==> src/rtl/cosim_ctrl_pkg.sv <==
// Shared types and defaults for the emulation run controller and its trace windows.
package cosim_ctrl_pkg;

  localparam int CNT_W_DEF = 64;
  localparam int WIN_CFG_W = CNT_W_DEF;

  typedef enum logic [2:0] {
    IDLE,
    HOLD,
    RUN,
    DONE,
    TOUT
  } run_state_e;

  // One trace window at the default counter width; win_end of 0 means never close.
  typedef struct packed {
    logic [WIN_CFG_W-1:0] win_start;
    logic [WIN_CFG_W-1:0] win_end;
  } win_cfg_t;

endpackage

==> src/rtl/cosim_window.sv <==
// One trace-capture window: open from win_start up to (not including) win_end while running.
module cosim_window
  import cosim_ctrl_pkg::*;
#(
  parameter int CNT_W = CNT_W_DEF
) (
  input  logic             run,
  input  logic [CNT_W-1:0] cycle,
  input  logic [CNT_W-1:0] win_start,
  input  logic [CNT_W-1:0] win_end,
  output logic             active,
  output logic             open
);

  // An end at or before the start (other than 0) can never satisfy both bounds.
  assign active = run && (cycle >= win_start) && ((win_end == '0) || (cycle < win_end));
  assign open   = active && (cycle == win_start);

endmodule

==> src/rtl/cosim_run_ctrl.sv <==
// Run controller: sequences DUT reset, counts RUN cycles, drives trace windows, ends on done/timeout.
module cosim_run_ctrl
  import cosim_ctrl_pkg::*;
#(
  parameter int CNT_W    = CNT_W_DEF,
  parameter int NUM_WIN  = 2,
  parameter int RST_HOLD = 4
) (
  input  logic                            clock,
  input  logic                            reset,
  input  logic                            start,
  input  logic [NUM_WIN-1:0][CNT_W-1:0]   cfg_win_start,
  input  logic [NUM_WIN-1:0][CNT_W-1:0]   cfg_win_end,
  input  logic [CNT_W-1:0]                cfg_timeout,
  input  logic                            dut_done,
  output logic                            dut_reset,
  output logic [CNT_W-1:0]                cycle,
  output logic [NUM_WIN-1:0]              win_active,
  output logic [NUM_WIN-1:0]              win_open,
  output logic                            finished,
  output logic                            timed_out,
  output logic                            busy
);

  localparam int HOLD_W = (RST_HOLD > 1) ? $clog2(RST_HOLD) : 1;

  run_state_e                    state, next_state;
  logic [HOLD_W-1:0]             hold_cnt;
  logic [NUM_WIN-1:0][CNT_W-1:0] win_start_q, win_end_q;
  logic [CNT_W-1:0]              timeout_q;
  logic                          timeout_hit;

  assign timeout_hit = (timeout_q != '0) && (cycle == timeout_q - CNT_W'(1));

  always_comb begin
    // NOTE: next_state gets a default before the case so no path leaves it unassigned (no latch).
    next_state = state;
    unique case (state)
      IDLE:    if (start) next_state = HOLD;
      HOLD:    if (hold_cnt == '0) next_state = RUN;
      RUN: begin
        if (dut_done)         next_state = DONE;
        else if (timeout_hit) next_state = TOUT;
      end
      default: next_state = state;
    endcase
  end

  // NOTE: sequential state uses non-blocking assignments so every register sees pre-edge values.
  always_ff @(posedge clock) begin
    if (reset) begin
      state       <= IDLE;
      dut_reset   <= 1'b1;
      busy        <= 1'b0;
      cycle       <= '0;
      finished    <= 1'b0;
      timed_out   <= 1'b0;
      hold_cnt    <= '0;
      // NOTE: config is a handful of flops, not a RAM, so it is reset like any other state.
      win_start_q <= '0;
      win_end_q   <= '0;
      timeout_q   <= '0;
    end else begin
      state     <= next_state;
      dut_reset <= (next_state == IDLE) || (next_state == HOLD);
      busy      <= (next_state == HOLD) || (next_state == RUN);

      if (state == IDLE && start) begin
        win_start_q <= cfg_win_start;
        win_end_q   <= cfg_win_end;
        timeout_q   <= cfg_timeout;
        hold_cnt    <= HOLD_W'(RST_HOLD - 1);
        cycle       <= '0;
      end

      if (state == HOLD && hold_cnt != '0) hold_cnt <= hold_cnt - HOLD_W'(1);

      // The count freezes on the ending edge and saturates instead of wrapping.
      if (state == RUN && next_state == RUN && cycle != '1) cycle <= cycle + CNT_W'(1);

      if (state == RUN && next_state == DONE) finished  <= 1'b1;
      if (state == RUN && next_state == TOUT) timed_out <= 1'b1;
    end
  end

  for (genvar i = 0; i < NUM_WIN; i++) begin : g_win
    cosim_window #(.CNT_W(CNT_W)) u_win (
      .run       (state == RUN),
      .cycle     (cycle),
      .win_start (win_start_q[i]),
      .win_end   (win_end_q[i]),
      .active    (win_active[i]),
      .open      (win_open[i])
    );
  end

endmodule
==> config.mk <==
export PLATFORM = ihp-sg13g2
export DESIGN_NAME = cosim_run_ctrl
export DESIGN_NICKNAME = d
export VERILOG_FILES = /design/src/rtl/cosim_ctrl_pkg.sv /design/src/rtl/cosim_window.sv /design/src/rtl/cosim_run_ctrl.sv
export SDC_FILE = /design/constraint.sdc
export NUM_CORES = 1
export LEC_CHECK = 0
export ABC_CLOCK_PERIOD_IN_PS = 2500
export BUFFER_PORTS_ARGS = -buffer_cell sg13g2_buf_2
export CELL_PAD_IN_SITES_DETAIL_PLACEMENT = 0
export CELL_PAD_IN_SITES_GLOBAL_PLACEMENT = 1
export CORE_ASPECT_RATIO = 0.6
export CORE_MARGIN = 24
export CORE_UTILIZATION = 32
export DETAILED_ROUTE_END_ITERATION = 16
export HOLD_SLACK_MARGIN = 0.15
export PLACE_DENSITY = 0.64
export SLEW_MARGIN = 15
export SYNTH_ARGS = -nofsm -noshare
export SYNTH_HDL_FRONTEND = slang
export SYNTH_SLANG_ARGS = --single-unit
==> constraint.sdc <==
create_clock -name clock -period 2.5 [get_ports clock]
set_input_delay 0.125 -clock clock [delete_from_list [all_inputs] [get_ports clock]]
set_output_delay 0.125 -clock clock [all_outputs]
set_load 0.005 [all_outputs]
==> results.txt, run 1 <==
Compound-Gate Fraction of Synth Area - 14.4%
failing checks - setup timing
Post-Route WL - 168 mm
Most used DFF post-synth - dfrbpq_1
fill cell count - 9185
I/O pin cnt - 396
post-synthesis mux area share - 0.338%
largest family of logic cells by synthesized area - simple AND/OR/NAND/NOR gates
dpl cell area - 56400 um2
Reg clk slew, reported paths - 0.03 ns
core area - 148000 um2
RSZ-0062 raised after global routing - true
simple-gate portion of the synthesized area - 31.7%
vias in the first global route - 30100
first-pass iteration count of the detailed router - 5
final core utilization - 45.0%
worst slew pin tran - 0.489 ns
yosys warns - 1
die width - 549 um
area grow syn2layout - 37.7%
Final HPWL DP - 140 mm
Tap Count - 0
FF+latch count, synth - 393
Vias - 28800
GPL Wtd Cong - 0.524
Worst Hold Depth - 2
WL per Instance - 33.7 um
RR Endpoint - state[2]
Power Density - 318 nW/um2
CP Class - flip-flop to output pin
Worst Clk Skew - 0.0135 ns
Crit. End Element - output pin
Final ANT Viol Nets - 0
HP Class - flip-flop to flip-flop
Skew-Pair Late Insertion Delay - 0.31 ns
Num CTS Buffers - 59
Total GRT Usage - 11.0%
Vias per Instance - 5.75
CTS tree - built
Slew headroom - 80.5%
XOR/XNOR Fraction of Synth Area - 5.05%
Slew Viols, Final - 0
startpoint types - flip-flop
Post-Syn Area - 48300 um2
DRT iter0 DRCs - 1320
Final Cell Area - 66400 um2
final setup vio count - 9
largest net degree at the start of global routing - 9
final hold slack - 0.288 ns
outcome - finished with violations
worst r2r path cells - 15
HP Start - finished
Final Hold Viols - 0
fin worst setup slack - -0.109 ns
TritonCTS Sinks - 393
Tcrit/Tclk final - 104%
Peak VDD IR - 0.0151 V
P_leak - 5450 nW
first-pass GRT wire length - 237 mm
number of port buffers - 395
Yosys top cell area share - 39.9%
CP arrival - 2.48 ns
synthesized instance count - 3577
Tot Pwr - 21.1 mW
initial core utilization - 32.7%
DR DRC count - 0
final setup TNS - -0.269 ns
placed insts - 4560
die area - 192000 um2
worst-path fanout max - 4
# rows - 78
Max Freq - 383 MHz
post-layout net count - 5317
Place WS - -0.250 ns
CP required - 2.38 ns
max cap viols - 0
synth cell count leaders - nand2_1 (771), a21oi_1 (417), dfrbpq_1 (393), buf_1 (309), nand3_1 (159)
Synth area leaders - dfrbpq_1 (40%), nand2_1 (12%), a21oi_1 (7.8%), buf_1 (4.6%), nand3_1 (3.0%)
H-tree levels - 3
layout cell share with drive strength beyond 1 - 14.6%
post-layout minimum cycle time - 2.61 ns
die extent in y - 349 um
worst r2r src - timeout_q[0]
most frequent cell after synthesis - nand2_1
Setup crit start - cycle[42]
sequential share of the synthesized area - 39.9%
Avg Inst Size Synth - 13.5 um2
CTS Root Cell - buf_16
initial antenna violation count - 0
Netlist cell types - 37
pins over their fanout limit - 0
final cell count without fillers - 4999
total gr overflow - 0
Longest Clk Path Bufs - 3
cell taking the most area after synthesis - dfrbpq_1
Min-Delay Endpoint - finished
Antenna Cells - 0
r2r setup slk - -0.04 ns
==> placed cells by master (no fill, tap or decap), types with 19 or more instances in the layout <==
master	count
tiehi	393
xnor2_1	84
nor4_1	66
o21ai_1	148
nor2b_1	100
buf_8	37
nor2_1	147
buf_4	37
inv_1	132
dfrbpq_1	374
xor2_1	84
nor3_2	24
dlygate4sd3_1	326
nand3b_1	32
nand3_1	159
a221oi_1	50
and4_1	21
buf_2	461
buf_1	471
a21oi_1	415
nand2_1	770
nand2b_1	122
a22oi_1	74
a21o_1	21
nor3_1	83
buf_16	87
nand4_1	102
and2_1	29
nor4_2	30
dfrbpq_2	19
==> worst max path at each step <==
| stage | end | slack, ns | cells past startpoint |
|---|---|---|---|
| 2_1_floorplan | state[2] | 0.29 | 15 |
| 3_3_place_gp | win_open[0] | -0.25 | 14 |
| 3_5_place_dp | win_open[0] | -0.25 | 14 |
| 4_1_cts | win_active[0] | -0.20 | 16 |
| 5_1_grt | win_active[0] | -0.31 | 16 |
| 6_report | win_active[0] | -0.11 | 16 |
==> area by class of cell <==
type | instances | area, um2 | share of cell area (%)
multi-input cells | 2650 | 25200 | 38.0
flip-flops and latches | 393 | 19300 | 29.0
repair buffers | 1353 | 15300 | 23.0
clock buffers | 66 | 2990 | 4.51
tie cells | 393 | 2850 | 4.29
inverters | 143 | 804 | 1.21
clock inverters | 1 | 5.44 | 0.00819
==> where the power goes <==
group	internal (mW)	total (mW)	switching, mW
clock	3.84	5.98	2.14
combinational	2.23	5.27	3.04
sequential	9.37	9.86	0.489
total	15.4	21.1	5.66
==> critical path, stage by stage, from the launching register on <==
cell	delay, ns
dfrbpq_1	0.20
buf_2	0.11
xor2_1	0.10
or4_1	0.21
or4_1	0.25
nor4_2	0.23
buf_2	0.15
nand2_2	0.06
nor4_2	0.12
buf_2	0.12
nand4_1	0.09
buf_2	0.10
a21o_1	0.10
and3_1	0.08
nor3_2	0.09
buf_2	0.11
buf_2	0.08
==> state kept, by name (all words and copies together) (netlist names), 2 cells and up <==
name         cells
win_end_q      128
win_start_q    128
cycle           64
timeout_q       64
state            3
hold_cnt         2
==> what timing repair did <==
item,CTS,global route
gates resized for setup,62,122
setup buffers,14,33
pin swaps,22,85
setup endpoints to repair,72,72
endpoints found under the hold margin,322,0
hold buffers,326,0
==> routing by layer <==
layer,up-vias,track usage (%),routed length (um)
Metal5,-,0.336,1450
Metal4,36,0.235,3380
Metal3,512,21.3,87800
Metal2,13300,22.1,75600
Metal1,14900,-,-
==> cells by family after synthesis <==
logic type	after synthesis
xor gates and xnor gates	168
buffers and inverters	533
and+or+nand+nor	1761
muxes	9
AOI/OAI and AO/OA	712
DFF	393
other	1
(Power assumes the default switching activity.)
==> run 2, diff against run 1 <==
--- a/config.mk
+++ b/config.mk
@@ -5,7 +5,8 @@
 export SDC_FILE = /design/constraint.sdc
 export NUM_CORES = 1
 export LEC_CHECK = 0
-export ABC_CLOCK_PERIOD_IN_PS = 2500
+export ABC_AREA = 1
+export ABC_CLOCK_PERIOD_IN_PS = 3300
 export BUFFER_PORTS_ARGS = -buffer_cell sg13g2_buf_2
 export CELL_PAD_IN_SITES_DETAIL_PLACEMENT = 0
 export CELL_PAD_IN_SITES_GLOBAL_PLACEMENT = 1
@@ -14,7 +15,7 @@
 export CORE_UTILIZATION = 32
 export DETAILED_ROUTE_END_ITERATION = 16
 export HOLD_SLACK_MARGIN = 0.15
-export PLACE_DENSITY = 0.64
+export PLACE_DENSITY = 0.65
 export SLEW_MARGIN = 15
 export SYNTH_ARGS = -nofsm -noshare
 export SYNTH_HDL_FRONTEND = slang
==> constraint.sdc (replaced) <==
create_clock -name clock -period 3.3 [get_ports clock]
set_input_delay 0.165 -clock clock [delete_from_list [all_inputs] [get_ports clock]]
set_output_delay 0.165 -clock clock [all_outputs]
set_load 0.005 [all_outputs]
==> results.txt, run 2 <==
most frequent cell after synthesis - inv_1
worst slew pin tran - 0.616 ns
worst r2r src - timeout_q[0]
Tap Count - 0
startpoint types - flip-flop
Skew-Pair Late Insertion Delay - 0.30 ns
synth cell count leaders - inv_1 (477), a21oi_1 (445), nand2_1 (437), o21ai_1 (426), dfrbpq_1 (393)
H-tree levels - 3
TritonCTS Sinks - 393
worst path bufs/invs - 8
vias in the first global route - 28500
Slew Viols, Final - 0
FF+latch count, synth - 393
sequential share of the synthesized area - 42.4%
simple-gate portion of the synthesized area - 21.7%
total gr overflow - 0
die width - 534 um
WL per Instance - 30.9 um
fill cell count - 8645
largest family of logic cells by synthesized area - simple AND/OR/NAND/NOR gates
Synth area leaders - dfrbpq_1 (42%), a21oi_1 (8.9%), o21ai_1 (8.5%), nand2_1 (7.0%), inv_1 (5.7%)
crit path capture - cycle[39]
HP Class - input port to flip-flop
layout cell share with drive strength beyond 1 - 14.3%
final cell count without fillers - 4886
Avg Inst Size Synth - 13.3 um2
pins over their fanout limit - 0
RR Endpoint - cycle[39]
Num CTS Buffers - 59
CP Class - flip-flop to flip-flop
area of the multi-input gates - 21400 um2
combinational share of power - 24.3%
Power Internal - 12.1 mW
Vias per Instance - 5.62
RSZ-0062 raised after global routing - true
post-layout net count - 5204
DR DRC count - 0
GPL Wtd Cong - 0.524
CP required - 3.47 ns
Netlist cell types - 36
initial antenna violation count - 0
XOR/XNOR Fraction of Synth Area - 3.20%
Longest Clk Path Bufs - 3
Final Hold Viols - 0
Peak VDD IR - 0.00978 V
final setup TNS - -30.95 ns
number of port buffers - 395
yosys warns - 1
Tcrit/Tclk final - 115%
r2r setup slk - -0.51 ns
commonest cells after routing, fill and taps aside - inv_1 (472), buf_1 (447), buf_2 (431)
Reg clk slew, reported paths - 0.03 ns
DRT iter0 DRCs - 1422
Most used DFF post-synth - dfrbpq_1
Final HPWL DP - 122 mm
Final ANT Viol Nets - 0
placed insts - 4474
register area - 19300 um2
final setup vio count - 70
Compound-Gate Fraction of Synth Area - 21.3%
final core utilization - 45.2%
largest net degree at the start of global routing - 9
most common cell after layout, fill and taps aside - inv_1
Setup crit start - timeout_q[0]
fin worst setup slack - -0.508 ns
die area - 181000 um2
Clk pwr share - 27.3%
Max Freq - 263 MHz
outcome - finished with violations
Antenna Cells - 0
worst r2r path cells - 34
synthesized instance count - 3417
CTS Root Cell - buf_16
Crit. End Element - flip-flop
max cap viols - 0
first-pass GRT wire length - 216 mm
crit-path leading delay family - simple AND/OR/NAND/NOR gates
core area - 140000 um2
P_leak - 5160 nW
I/O pin cnt - 396
switching share of total power - 26.3%
failing checks - setup timing
Place WS - -0.655 ns
crit-path max cell delay - 0.19 ns
CP arrival - 3.98 ns
Slew headroom - 75.5%
# rows - 76
worst-path fanout max - 8
Post-Syn Area - 45400 um2
Worst Clk Skew - 0.0111 ns
cell taking the most area after synthesis - dfrbpq_1
area grow syn2layout - 38.9%
Largest regs - win_end_q (128), win_start_q (128)
Total GRT Usage - 10.5%
post-synthesis mux area share - 0%
CTS tree - built
first-pass iteration count of the detailed router - 5
CP max-delay cell - dfrbpq_2
initial core utilization - 32.5%
Worst path depth - 34
register share of total power - 48.4%
Vias - 27500
post-layout minimum cycle time - 3.81 ns
Psw - 4.32 mW
Yosys top cell area share - 42.4%
Post-Route WL - 151 mm
Power Density - 261 nW/um2
die extent in y - 340 um
run 2: cell types whose count changed after synthesis, moves of 82 or more:
cell / delta
inv_1: +334
nand2_1: -334
o21ai_1: +278
buf_1: -148
nor2_1: +129
nand2b_1: -106
xor2_1: -82
run 2: through the flow:
stage,power [mW],cell area [um2],hold slack (ns)
final,16.4,63000,0.238
after global routing,17.2,63000,0.212
after CTS,16.4,62500,0.161
after detailed placement,11.5,53400,0.294
after global placement,11.5,53400,0.292
after floorplan,10.2,48300,0.276
run 2: what timing repair did:
item / 4_1_cts / 5_1_grt
endpoints found under the setup margin: 75 / 75
hold endpoints to repair: 325 / 0
resized for setup: 99 / 82
setup buffers: 15 / 15
hold buffers: 321 / 0
cloned: 0 / 0
pin swaps: 36 / 47
run 2: logic make-up (layout without fill, tap and decap cells):
| group | after synthesis | in the layout |
|---|---|---|
| buffers and inverters | 724 | 1801 |
| other | 1 | 393 |
| AOI/OAI and AO/OA | 1022 | 1022 |
| DFF | 393 | 393 |
| xor gates and xnor gates | 100 | 100 |
| and+or+nand+nor | 1177 | 1177 |
run 2: layer usage:
metal / track usage [%] / wire length, um / vias to the layer above
Metal1: - / - / 14300
Metal2: 22.2 / 69900 / 12600
Metal3: 19.7 / 76800 / 570
Metal4: 0.186 / 4260 / 20
Metal5: 0 / 199 / -
run 2: cell type report:
cell class | count | share of cell area [%]
clock buffers | 66 | 4.75
clock inverters | 1 | 0.00864
repair buffers | 1251 | 22.0
flip-flops and latches | 393 | 30.6
tie cells | 393 | 4.53
multi-input cells | 2299 | 33.9
inverters | 483 | 4.25
run 2: worst reg2reg max path: cells and delay by family (launching register included):
kind	cells	stage delay [ns]
compound gates	1	0.09
xor+xnor	1	0.12
buf+inv	8	0.88
flops	1	0.19
simple gates	24	2.39
run 2: power groups by stage:
| stage | clock [mW] | sequential, mW | combinational, mW |
|---|---|---|---|
| after CTS | 4.53 | 7.96 | 3.90 |
| final | 4.49 | 7.95 | 3.99 |
| after floorplan | 0 | 7.87 | 2.36 |
| after global placement | 0 | 8.00 | 3.53 |
| after detailed placement | 0 | 8.01 | 3.53 |
| after global routing | 4.71 | 8.02 | 4.47 |
run 2: worst min path at each step:
stage	startpoint	to	slack, ns	cells after the start
floorplan	timeout_q[26]	timeout_q[26]	0.28	2
global placement	win_start_q[31]	win_start_q[31]	0.29	2
detailed placement	win_start_q[95]	win_start_q[95]	0.29	2
CTS	cfg_win_end[53]	win_end_q[53]	0.16	3
global route	cfg_win_end[53]	win_end_q[53]	0.21	3
finish	cfg_win_end[53]	win_end_q[53]	0.24	3
